## src/rtl/vga_timing_gen.sv

```systemverilog
// ----------------------------------------------------------------------------
// vga_timing_gen
//
// Display timing source for the VGA path.  One clk = one pixel.  This block
// produces:
//   - the pixel column/row counters that drive the map, icon and welcome/victory
//     ROM lookups
//   - video_on, which marks the visible area
//   - line_start and frame_start, the start-of-line and start-of-frame pulses
//   - horiz_sync/vert_sync, delayed by PIPE_DLY clocks so that they line up
//     with RGB leaving the registered colorizer
//
// Ports
//   clk           in   1   pixel clock (only clock)
//   reset_n       in   1   asynchronous active-low reset
//   en            in   1   count enable; low holds all state
//   pixel_column  out  10  horizontal count, 0..H_TOTAL-1
//   pixel_row     out  10  vertical count, 0..V_TOTAL-1
//   video_on      out  1   column < H_ACTIVE and row < V_ACTIVE
//   line_start    out  1   one-clock pulse when the column is 0
//   frame_start   out  1   one-clock pulse when the column and row are both 0
//   horiz_sync    out  1   hsync at level SYNC_POL when asserted, PIPE_DLY late
//   vert_sync     out  1   vsync at level SYNC_POL when asserted, PIPE_DLY late
//   frame_count   out  16  frames completed
//
// Configuration macro
//   FRAME_COUNT_EN  When this macro is defined, frame_count counts wraps to
//                   (0,0) modulo 2^16.  When it is undefined, the port is tied
//                   to 16'd0 and no counter flops exist.
// ----------------------------------------------------------------------------
module vga_timing_gen #(
    parameter int H_ACTIVE = 640,
    parameter int H_FP     = 16,
    parameter int H_SYNC   = 96,
    parameter int H_BP     = 48,
    parameter int V_ACTIVE = 480,
    parameter int V_FP     = 10,
    parameter int V_SYNC   = 2,
    parameter int V_BP     = 33,
    parameter bit SYNC_POL = 1'b0,
    parameter int PIPE_DLY = 1
) (
    input  logic        clk,
    input  logic        reset_n,
    input  logic        en,
    output logic [9:0]  pixel_column,
    output logic [9:0]  pixel_row,
    output logic        video_on,
    output logic        line_start,
    output logic        frame_start,
    output logic        horiz_sync,
    output logic        vert_sync,
    output logic [15:0] frame_count
);

    localparam int H_TOTAL = H_ACTIVE + H_FP + H_SYNC + H_BP;
    localparam int V_TOTAL = V_ACTIVE + V_FP + V_SYNC + V_BP;

    localparam logic [9:0] H_LAST   = 10'(H_TOTAL - 1);
    localparam logic [9:0] V_LAST   = 10'(V_TOTAL - 1);
    localparam logic [9:0] H_ACT_W  = 10'(H_ACTIVE);
    localparam logic [9:0] V_ACT_W  = 10'(V_ACTIVE);
    localparam logic [9:0] HS_START = 10'(H_ACTIVE + H_FP);
    localparam logic [9:0] HS_END   = 10'(H_ACTIVE + H_FP + H_SYNC);
    localparam logic [9:0] VS_START = 10'(V_ACTIVE + V_FP);
    localparam logic [9:0] VS_END   = 10'(V_ACTIVE + V_FP + V_SYNC);

    localparam logic SYNC_ON  = SYNC_POL;
    localparam logic SYNC_OFF = ~SYNC_POL;

    logic [9:0] col_q, col_d;
    logic [9:0] row_q, row_d;
    logic       video_q, video_d;
    logic       line_q, line_d;
    logic       frame_q, frame_d;
    logic       hraw_q, hraw_d;
    logic       vraw_q, vraw_d;
    logic       wrap_s;

    // Next count: the column wraps at the end of each line, and the row wraps at the end of each frame.
    always_comb begin
        col_d = col_q;
        row_d = row_q;
        if (en) begin
            if (col_q == H_LAST) begin
                col_d = 10'd0;
                if (row_q == V_LAST) begin
                    row_d = 10'd0;
                end else begin
                    row_d = row_q + 10'd1;
                end
            end else begin
                col_d = col_q + 10'd1;
            end
        end else begin
            col_d = col_q;
            row_d = row_q;
        end
    end

    // Flags are decoded from the next count, so they register alongside it with zero skew.
    always_comb begin
        video_d = (col_d < H_ACT_W) && (row_d < V_ACT_W);
        line_d  = (col_d == 10'd0);
        frame_d = (col_d == 10'd0) && (row_d == 10'd0);
        hraw_d  = ((col_d >= HS_START) && (col_d < HS_END)) ? SYNC_ON : SYNC_OFF;
        vraw_d  = ((row_d >= VS_START) && (row_d < VS_END)) ? SYNC_ON : SYNC_OFF;
        wrap_s  = en && (col_q == H_LAST) && (row_q == V_LAST);
    end

    // Counter and flag registers.  Start pulses drop on held clocks so that a pulse never stretches.
    always_ff @(posedge clk or negedge reset_n) begin
        if (!reset_n) begin
            col_q   <= 10'd0;
            row_q   <= 10'd0;
            video_q <= 1'b0;
            line_q  <= 1'b0;
            frame_q <= 1'b0;
            hraw_q  <= SYNC_OFF;
            vraw_q  <= SYNC_OFF;
        end else if (en) begin
            col_q   <= col_d;
            row_q   <= row_d;
            video_q <= video_d;
            line_q  <= line_d;
            frame_q <= frame_d;
            hraw_q  <= hraw_d;
            vraw_q  <= vraw_d;
        end else begin
            line_q  <= 1'b0;
            frame_q <= 1'b0;
        end
    end

    assign pixel_column = col_q;
    assign pixel_row    = row_q;
    assign video_on     = video_q;
    assign line_start   = line_q;
    assign frame_start  = frame_q;

    // Sync delay line that matches the colorizer pipeline.  It advances only on enabled clocks.
    generate
        if (PIPE_DLY == 0) begin : g_no_pipe
            assign horiz_sync = hraw_q;
            assign vert_sync  = vraw_q;
        end else if (PIPE_DLY == 1) begin : g_pipe1
            logic hpipe_q;
            logic vpipe_q;

            // Single-stage sync delay.
            always_ff @(posedge clk or negedge reset_n) begin
                if (!reset_n) begin
                    hpipe_q <= SYNC_OFF;
                    vpipe_q <= SYNC_OFF;
                end else if (en) begin
                    hpipe_q <= hraw_q;
                    vpipe_q <= vraw_q;
                end else begin
                    hpipe_q <= hpipe_q;
                    vpipe_q <= vpipe_q;
                end
            end

            assign horiz_sync = hpipe_q;
            assign vert_sync  = vpipe_q;
        end else begin : g_pipeN
            logic [PIPE_DLY-1:0] hpipe_q;
            logic [PIPE_DLY-1:0] vpipe_q;

            // Multi-stage sync delay.  Bit 0 is the youngest stage.
            always_ff @(posedge clk or negedge reset_n) begin
                if (!reset_n) begin
                    hpipe_q <= {PIPE_DLY{SYNC_OFF}};
                    vpipe_q <= {PIPE_DLY{SYNC_OFF}};
                end else if (en) begin
                    hpipe_q <= {hpipe_q[PIPE_DLY-2:0], hraw_q};
                    vpipe_q <= {vpipe_q[PIPE_DLY-2:0], vraw_q};
                end else begin
                    hpipe_q <= hpipe_q;
                    vpipe_q <= vpipe_q;
                end
            end

            assign horiz_sync = hpipe_q[PIPE_DLY-1];
            assign vert_sync  = vpipe_q[PIPE_DLY-1];
        end
    endgenerate

`ifdef FRAME_COUNT_EN
    logic [15:0] fcount_q;

    // Frames completed: the counter advances on each wrap to (0,0).
    always_ff @(posedge clk or negedge reset_n) begin
        if (!reset_n) begin
            fcount_q <= 16'd0;
        end else if (wrap_s) begin
            fcount_q <= fcount_q + 16'd1;
        end else begin
            fcount_q <= fcount_q;
        end
    end

    assign frame_count = fcount_q;
`else
    logic unused_wrap_s;
    assign unused_wrap_s = wrap_s;
    assign frame_count   = 16'd0;
`endif

endmodule

```

## config.mk

```make
export PLATFORM = ihp-sg13g2
export DESIGN_NAME = vga_timing_gen
export DESIGN_NICKNAME = d
export VERILOG_FILES = /design/src/rtl/vga_timing_gen.sv
export SDC_FILE = /design/constraint.sdc
export NUM_CORES = 1
export LEC_CHECK = 0
export BUFFER_PORTS_ARGS = -buffer_cell sg13g2_buf_2
export CELL_PAD_IN_SITES_DETAIL_PLACEMENT = 1
export CELL_PAD_IN_SITES_GLOBAL_PLACEMENT = 2
export CORE_AREA = 20 20 109 112
export DETAILED_ROUTE_END_ITERATION = 8
export DIE_AREA = 0 0 129 132
export HOLD_SLACK_MARGIN = 0.05
export PLACE_DENSITY_LB_ADDON = 0.1
export SLEW_MARGIN = 20
export SYNTH_ARGS = -nofsm -noshare
export SYNTH_HDL_FRONTEND = slang
export SYNTH_SLANG_ARGS = --single-unit
```

## constraint.sdc

```tcl
create_clock -name clk -period 1.9 [get_ports clk]
set_input_delay 0.285 -clock clk [delete_from_list [all_inputs] [get_ports clk]]
set_output_delay 0.285 -clock clk [all_outputs]
set_load 0.02 [all_outputs]
```

==> flow_summary_export.csv, run 1 <==
group,metric,value,unit
synth,synth_area_per_cell,16.1,um2
sta,setup_viol,0,
placement,io_buffer_count,27,
finish,layout-area-overhead-vs-synth,12.2,%
global_routing,grt_first_pass_wirelength,8960,um
finish,layout-drive-gt1-share,18.8,%
detailed_routing,vias,1206,
sta,layout_min_cycle_time,1.46,ns
global_routing,grt_start_max_net_pins,9,
floorplan,floorplan.die.height,132,um
finish,utilization,39.8,%
detailed_routing,routed_wire_length,5880,um
finish,layout.cells.non_filler,208,
placement,dp_hpwl,4700,um
clocking,cts_tree,"built",
sta,fin_worst_hold_slack,0.295,ns
floorplan,horizontal_die_dimension,129,um
critical_path,critical_path_peak_fanout,6,
clocking,clkSlewWorstSetupHoldPaths,0.05,ns
clocking,clockBufferDepth,2,
global_routing,grt_use_total,4.82,%
clocking,tritoncts_num_sinks,27,
finish,stdcell_area,3070,um2
synth,synth_sequential_area_ratio,48.3,%
sta,timing.slew.headroom,89.8,%
detailed_routing,drt_pre_antenna_iters,3,
power,ir_drop,3.98,mV
finish,layout.cells.most_common_list,"27 x dfrbpq_1, 27 x buf_2, 16 x nand2_1, 16 x tielo",
synth,postSynthCellCount,170,
min_path,holdCritStartpoint,"pixel_column[3]",
critical_path,arrival,1.54,ns
floorplan,placement_rows,23,
synth,ys_ff_latch,27,
finish,net_count_reported_at_finish,212,
power,pwr_density_cell,437,nW/um2
global_routing,antenna_found_initial,0,
power,power.static_leakage,282,nW
floorplan,tap-cell-count,0,
critical_path,crit_required,1.98,ns
global_routing,grt_pass1_vias,1323,
floorplan,initial_utilization,35.5,%
sta,fin_tns_setup,0,ns
min_path,worstHoldPathType,"register to register",
detailed_routing,drcViolationCount,0,
detailed_routing,routed_wire_length_per_instance,28.3,um
detailed_routing,route.antenna.remaining_nets,0,
placement,dpl_worst_slack,0.436,ns
sta,report.final.hold_viol_count,0,
critical_path,worst_setup_ep_type,"register",
clocking,cts_repair_resize_count,0,
clocking,clock_latency,0.20,ns
placement,dpl_cell_area,3000,um2
synth,synthesis.yosys.warnings,1,
detailed_routing,detail_route.vias_per_cell,5.80,
sta,slack_of_the_critical_path,0.442,ns
sta,max_freq,686,MHz
critical_path,worst_r2r_startpoint,"pixel_column[0]",
outcome,outcome,"finished clean",
critical_path,timing.critical_path.from,"pixel_column[0]",
sta,drv_fanout,0,
floorplan,floorplan.core_area,7720,um2
power,post-layout-total-power,1.34,mW
sta,final.period_utilization,76.7,%
clocking,num_cts_buffers,5,
clocking,cts_root_buffer,"buf_4",
synth,syn_area,2740,um2
clocking,holdBufCountCts,0,
sta,rsz0062_at_grt,"false",
placement,place_inst,202,
clocking,htree_levels,2,
sta,timing_worst_slew_pin_value,0.256,ns
synth,netlist-cell-type-count,32,
sta,fin_worst_skew,0.00744,ns
clocking,cts_setup_buffers,0,
global_routing,gr-total-overflow,0,
floorplan,design.portCount,44,
finish,fillCellCount,557,
critical_path,critical_path_class,"register to register",
floorplan,die_area,17000,um2
sta,final_max_tran_viols,0,
placement,routabilityCongestion,0.541,
critical_path,startpoint_type,"register",
detailed_routing,drt-initial-drc-count,64,
flow_run,max-cap-violations,0,
finish,antenna_cells,0,
synth_stat cells:
| cell | number | area share, % |
|---|---|---|
| nor2_1 | 12 | 3.2 |
| and4_1 | 2 | 1.1 |
| mux2_1 | 1 | 0.66 |
| or4_1 | 1 | 0.53 |
| and3_1 | 2 | 0.93 |
| buf_1 | 18 | 4.8 |
| nand3_1 | 8 | 2.6 |
| o21ai_1 | 12 | 4.0 |
| inv_1 | 8 | 1.6 |
| nor2_2 | 1 | 0.40 |
| buf_8 | 1 | 0.86 |
| nor2b_1 | 3 | 0.99 |
| nor3_1 | 5 | 1.7 |
| nand4_1 | 8 | 3.2 |
| nor4_2 | 3 | 2.4 |
| xor2_1 | 4 | 2.1 |
| nor3_2 | 2 | 1.2 |
| nor4_1 | 1 | 0.40 |
| tielo | 1 | 0.26 |
| a22oi_1 | 1 | 0.40 |
| buf_4 | 1 | 0.53 |
| a21oi_1 | 6 | 2.0 |
| or2_1 | 1 | 0.33 |
| dfrbpq_1 | 27 | 48 |
| xnor2_1 | 12 | 6.4 |
| nand2_2 | 1 | 0.40 |
| nand2_1 | 16 | 4.2 |
| and2_1 | 5 | 1.7 |
| nand2b_1 | 1 | 0.33 |
| a21o_1 | 4 | 1.9 |
| a221oi_1 | 1 | 0.53 |
| buf_2 | 1 | 0.33 |
path summary, 6_finish.rpt:
kind	to	slack (ns)	depth (start not counted)
setup / recovery	video_on	0.44	6
hold / removal	pixel_column[3]	0.30	1
setup reg to reg	video_on	0.44	6
hold reg to reg	pixel_column[3]	0.30	1
max in group asynchronous	pixel_column[6]	1.26	2
min in group asynchronous	pixel_row[5]	0.32	1
power breakdown:
| group | internal, mW | switching, mW | total, mW |
|---|---|---|---|
| Combinational | 0.0825 | 0.134 | 0.216 |
| Sequential | 0.850 | 0.0492 | 0.900 |
| Clock | 0.0992 | 0.127 | 0.226 |
state kept, by name (all words and copies together) (netlist names):
register and cells:
pixel_row 10, video_on 1, line_start 1, vraw_q 1, frame_start 1, vert_sync 1
horiz_sync 1, hraw_q 1, pixel_column 10
per-layer routing:
| metal | track usage [%] | up-vias | wire length, um |
|---|---|---|---|
| Metal1 | - | 650 | - |
| Metal2 | 11.9 | 554 | 3260 |
| Metal3 | 7.79 | 2 | 2620 |
| Metal4 | 0 | 0 | 4 |
| Metal5 | 0 | - | 0 |
critical path: stages, from the launching register on:
cell and delay, ns:
dfrbpq_1 0.24, and4_1 0.26, and4_1 0.27, nand3_1 0.16, nor2b_1 0.12, a221oi_1 0.17
mux2_1 0.13
cells by family (layout without fill, tap and decap cells):
logic type             Yosys count  in the layout  synth area share (%)
AND/OR/NAND/NOR                 72             72                  25.5
flip-flops                      27             27                  48.3
buffers and inverters           29             52                  8.08
other                            1             16                 0.265
multiplexers                     1              1                 0.662
AO/OA/AOI/OAI                   24             24                  8.74
XOR/XNOR                        16             16                  8.48
layout make-up:
cell class                      instances  area [um2]  share of cell area, %
Inverter                                8        43.5                   1.42
Sequential cell                        27        1320                   43.0
Clock buffer                            5        72.6                   2.36
Multi-Input combinational cell        113        1190                   38.7
Clock inverter                          1        5.44                  0.177
Tie cell                               16         116                   3.78
Timing Repair Buffer                   38         325                   10.6
Note: power is estimated with default switching activity, not from simulation.
==> inputs of run 2 (changes only) <==
CORE_AREA = 20 20 111 114   (was 20 20 109 112)
DIE_AREA = 0 0 131 134   (was 0 0 129 132)
clock period = 1.4 ns   (was 1.9 ns; I/O delays follow)
==> flow_summary_export.csv, run 2 (same netlist as run 1, synthesis figures left out) <==
group,metric,value,unit
sta,slack_of_the_critical_path,0.0897,ns
global_routing,grt_first_pass_wirelength,9660,um
sta,timing_worst_slew_pin_value,0.247,ns
critical_path,timing.critical_path.from,"pixel_column[3]",
critical_path,critical_path_class,"register to register",
critical_path,crit_path_end,"hraw_q",
finish,fillCellCount,612,
critical_path,critical_path_peak_fanout,5,
sta,final.period_utilization,93.6,%
sta,timing.slew.headroom,90.2,%
detailed_routing,route.antenna.remaining_nets,0,
floorplan,placement_rows,24,
floorplan,floorplan.core_area,8230,um2
placement,place_inst,222,
power,share_clk_of_total_power,17.1,%
placement,routabilityCongestion,0.531,
critical_path,arrival,1.39,ns
detailed_routing,route.metal4.wl,57,um
detailed_routing,drt-initial-drc-count,73,
finish,layout_commonest_cell,"buf_1",
detailed_routing,routed_wire_length,6290,um
placement,io_buffer_count,27,
detailed_routing,drt_pre_antenna_iters,3,
power,p_int,1.42,mW
global_routing,gr-total-overflow,0,
floorplan,tap-cell-count,0,
detailed_routing,routedLengthmetal2,3600,um
placement,dpl_worst_slack,0.0218,ns
detailed_routing,detailroute.wirelength.metal3,2630,um
floorplan,floorplan.die.height,134,um
global_routing,antenna_found_initial,0,
sta,fin_worst_hold_slack,0.241,ns
power,ir_drop,7.45,mV
clocking,tritoncts_num_sinks,27,
critical_path,worst_path_largest_cell_delay,0.23,ns
sta,final_max_tran_viols,0,
finish,layout-drive-gt1-share,20.0,%
clocking,cts_tree,"built",
critical_path,timing.reg2reg.worst_path_depth,6,
sta,report.final.hold_viol_count,0,
critical_path,crit_path_top_delay_cell,"and4_2",
placement,dp_hpwl,5060,um
critical_path,worst_path_most_repeated_cell,"and4_2",
power,power.share.combinational,17.7,%
clocking,num_cts_buffers,5,
finish,antenna_cells,0,
min_path,worstHoldPathType,"input pin to async pin",
critical_path,crit-reg2reg-capture,"hraw_q",
power,power.static_leakage,300,nW
floorplan,horizontal_die_dimension,131,um
clocking,clock_latency,0.20,ns
critical_path,worst_setup_ep_type,"register",
detailed_routing,vias,1299,
critical_path,startpoint_type,"register",
finish,layout.cells.most_common_list,"30 x buf_1, 29 x buf_2, 27 x dfrbpq_1",
clocking,cts_root_buffer,"buf_4",
detailed_routing,routed_wire_length_per_instance,27.3,um
global_routing,grt_pass1_vias,1431,
critical_path,critical_path_depth,6,
finish,layout.cells.non_filler,230,
power,switching_power,0.437,mW
detailed_routing,drcViolationCount,0,
sta,fin_worst_skew,0.00976,ns
global_routing,grt_use_total,5.10,%
placement,dpl_cell_area,3140,um2
critical_path,cells_along_the_critical_path,"and4_2, and4_2, nand3_1, buf_1, o21ai_1, a21o_1",
critical_path,critical-path-top-delay-family,"simple AND/OR/NAND/NOR gates",
finish,net_count_reported_at_finish,234,
clocking,clkSlewWorstSetupHoldPaths,0.05,ns
power,power_frac_seq,65.2,%
global_routing,grt_start_max_net_pins,9,
floorplan,initial_utilization,33.3,%
critical_path,worst_r2r_startpoint,"pixel_column[3]",
sta,layout_min_cycle_time,1.31,ns
floorplan,design.portCount,44,
flow_run,max-cap-violations,0,
floorplan,die_area,17600,um2
clocking,clockBufferDepth,2,
finish,stdcell_area,3260,um2
critical_path,critical_path.n_buffers_inverters,1,
clocking,htree_levels,2,
sta,drv_fanout,0,
power,switching_share,23.5,%
sta,setup_viol,0,
outcome,outcome,"finished clean",
detailed_routing,detail_route.vias_per_cell,5.65,
critical_path,reg2reg_slack,0.09,ns
clocking,holdBufCountCts,0,
sta,max_freq,763,MHz
power,pwr_density_cell,568,nW/um2
finish,layout-area-overhead-vs-synth,19.1,%
critical_path,crit_required,1.48,ns
## run 2: cell types whose count changed in the layout (fill, tap and decap cells not counted), moves of 2 or more
| cell | change |
|---|---|
| buf_2 | +2 |
| and4_2 | +2 |
| and4_1 | -2 |
| buf_1 | +19 |
## run 2: worst min path at each step
| stage | startpoint | end | depth (start not counted) | slack, ns |
|---|---|---|---|---|
| detailed placement | hraw_q | horiz_sync | 2 | 0.29 |
| CTS | reset_n | pixel_row[7] | 1 | 0.24 |
| floorplan | hraw_q | horiz_sync | 2 | 0.27 |
| global placement | vraw_q | vert_sync | 2 | 0.28 |
| finish | reset_n | pixel_row[6] | 1 | 0.24 |
| global route | reset_n | pixel_row[6] | 1 | 0.24 |
## run 2: power by group through the flow
stage	logic [mW]	registers [mW]	clock network (mW)
6_report	0.328	1.21	0.317
5_1_grt	0.362	1.22	0.358
4_1_cts	0.332	1.21	0.330
3_5_place_dp	0.329	1.23	0
3_3_place_gp	0.325	1.22	0
2_1_floorplan	0.139	1.29	0
## run 2: per-stage QoR
| step | utilization [%] | total power [mW] | TNS [ns] |
|---|---|---|---|
| after floorplan | - | 1.43 | 0 |
| after global placement | 38.2 | 1.55 | 0 |
| after detailed placement | 38.2 | 1.56 | 0 |
| after CTS | 39.2 | 1.87 | 0 |
| after global routing | 39.7 | 1.94 | -0.000459 |
| final | 39.7 | 1.86 | 0 |
## run 2: final cells by class
type                            count  area [um2]  area share [%]
Clock inverter                      1        5.44           0.167
Inverter                            8        43.5            1.33
Sequential cell                    27        1320            40.5
Tie cell                           16         116            3.56
Timing Repair Buffer               60         504            15.5
Multi-Input combinational cell    113        1200            36.7
Clock buffer                        5        72.6            2.22
## run 2: repair_timing
action / 4_1_cts / 5_1_grt
endpoints found under the setup margin: 0 / 8
gates resized for setup: 0 / 4
setup buffers: 0 / 2
## run 2: layer usage
metal   GRT usage, %  share of wire, %
Metal2          13.6                57
Metal5             0                 0
Metal4             0              0.91
Metal3          7.63                42
## run 2: worst reg2reg max path, stage delays in order (launching register included)
cell and delay (ns):
dfrbpq_1 0.21, and4_2 0.21, and4_2 0.23, nand3_1 0.11, buf_1 0.11, o21ai_1 0.17
a21o_1 0.15
==> inputs of run 3 (changes only) <==
CTS_BUF_LIST = sg13g2_buf_16   (was not set)
TNS_END_PERCENT = 100   (was not set)
==> flow_summary_export.csv, run 3 (same netlist as run 1, synthesis figures left out) <==
group,metric,value,unit
finish,layout-area-overhead-vs-synth,25.0,%
global_routing,grt_use_total,5.15,%
finish,net_count_reported_at_finish,235,
critical_path,worst_setup_ep_type,"register",
detailed_routing,route.metal4.wl,33,um
global_routing,grt_first_pass_wirelength,9770,um
clocking,cts_root_buffer,"buf_16",
critical_path,worst_r2r_startpoint,"pixel_column[3]",
sta,max_freq,751,MHz
finish,stdcell_area,3430,um2
power,switching_share,21.6,%
critical_path,arrival,1.35,ns
sta,timing.slew.headroom,90.0,%
finish,layout-drive-gt1-share,19.9,%
floorplan,floorplan.core_area,8230,um2
placement,routabilityCongestion,0.531,
detailed_routing,route.antenna.remaining_nets,0,
detailed_routing,drt-initial-drc-count,75,
floorplan,initial_utilization,33.3,%
power,power.static_leakage,295,nW
clocking,clkSlewWorstSetupHoldPaths,0.02,ns
clocking,clockBufferDepth,2,
critical_path,crit-reg2reg-capture,"video_on",
global_routing,gr-total-overflow,0,
sta,timing_worst_slew_pin_value,0.250,ns
critical_path,critical_path_peak_fanout,5,
global_routing,antenna_found_initial,0,
clocking,htree_levels,2,
sta,drv_fanout,0,
sta,final_max_tran_viols,0,
sta,setup_viol,0,
global_routing,grt_start_max_net_pins,9,
floorplan,floorplan.die.height,134,um
floorplan,placement_rows,24,
detailed_routing,routedLengthmetal2,3690,um
power,p_int,1.82,mW
sta,layout_min_cycle_time,1.33,ns
placement,dpl_cell_area,3140,um2
detailed_routing,drcViolationCount,0,
sta,report.final.hold_viol_count,0,
finish,layout.cells.most_common_list,"30 x buf_1, 29 x buf_2, 27 x dfrbpq_1",
placement,io_buffer_count,27,
detailed_routing,detail_route.vias_per_cell,5.79,
critical_path,timing.critical_path.from,"pixel_column[3]",
clocking,tritoncts_num_sinks,27,
finish,layout_commonest_cell,"buf_1",
power,power_frac_seq,52.6,%
clocking,holdBufCountCts,0,
flow_run,max-cap-violations,0,
finish,utilization,41.6,%
clocking,cts_tree,"built",
sta,final.period_utilization,95.1,%
min_path,holdCritStartpoint,"hraw_q",
min_path,worstHoldPathType,"register to register",
detailed_routing,vias,1338,
floorplan,design.portCount,44,
floorplan,tap-cell-count,0,
detailed_routing,routed_wire_length_per_instance,27.8,um
critical_path,reg2reg_slack,0.07,ns
power,pwr_density_cell,676,nW/um2
finish,fillCellCount,599,
power,switching_power,0.500,mW
floorplan,die_area,17600,um2
min_path,worst_hold_path.endpoint,"horiz_sync",
critical_path,crit_required,1.42,ns
sta,fin_tns_setup,0,ns
detailed_routing,detailroute.wirelength.metal3,2690,um
detailed_routing,routed_wire_length,6410,um
clocking,clock_latency,0.14,ns
finish,antenna_cells,0,
critical_path,timing.reg2reg.worst_path_depth,6,
power,ir_drop,11.2,mV
global_routing,grt_pass1_vias,1429,
detailed_routing,drt_pre_antenna_iters,4,
clocking,num_cts_buffers,5,
power,power.share.combinational,14.3,%
sta,fin_worst_skew,0.00316,ns
critical_path,critical_path_class,"register to register",
placement,dp_hpwl,5060,um
critical_path,startpoint_type,"register",
power,share_clk_of_total_power,33.1,%
outcome,outcome,"finished clean",
min_path,whs_path_depth,2,
floorplan,horizontal_die_dimension,131,um
## run 3: layout make-up
class                   instances  area [um2]  area share (%)
multi-input cells             113        1190            34.8
clock inverters                 1        5.44           0.159
inverters                       8        43.5            1.27
repair buffers                 61         519            15.1
tie cells                      16         116            3.39
flip-flops and latches         27        1320            38.6
clock buffers                   5         227            6.62
## run 3: worst max-delay path by stage
stage	end	slack (ns)	cells past startpoint
global placement	video_on	0.06	6
finish	video_on	0.07	6
global route	video_on	-0.008	6
detailed placement	video_on	0.02	6
CTS	video_on	0.006	6
floorplan	video_on	0.04	8
## run 3: power by group through the flow
stage / registers, mW / logic, mW / clock network (mW)
floorplan: 1.29 / 0.139 / 0
CTS: 1.22 / 0.332 / 0.781
global placement: 1.22 / 0.325 / 0
global route: 1.23 / 0.364 / 0.805
finish: 1.22 / 0.331 / 0.766
detailed placement: 1.23 / 0.329 / 0
## run 3: metrics by stage
step | instances | worst slack (ns) | hold WS (ns) | power (mW)
after floorplan | 185 | 0.0372 | 0.266 | 1.43
after global placement | 222 | 0.0630 | 0.283 | 1.55
after detailed placement | 222 | 0.0218 | 0.286 | 1.56
after CTS | 228 | 0.00574 | 0.286 | 2.33
after global routing | 231 | -0.00765 | 0.298 | 2.40
final | 231 | 0.0690 | 0.282 | 2.32
## run 3: worst max-delay path, stage by stage, from the launching register on
cell and delay [ns]:
dfrbpq_1 0.20, and4_2 0.22, and3_2 0.19, nand4_1 0.15, xnor2_1 0.17, a221oi_1 0.16, mux2_1 0.13
## run 3: per-layer routing
layer	vias to the layer above	part of all wire (%)	GRT usage [%]
Metal1	698	-	-
Metal2	628	58	13.9
Metal3	12	42	7.59
Metal4	0	0.51	0
Metal5	-	0	0
## run 3: what timing repair did
item / in CTS / in global routing
resized for setup: 0 / 3
endpoints found under the hold margin: 0 / 0
setup buffers: 0 / 3
setup endpoints to repair: 0 / 8
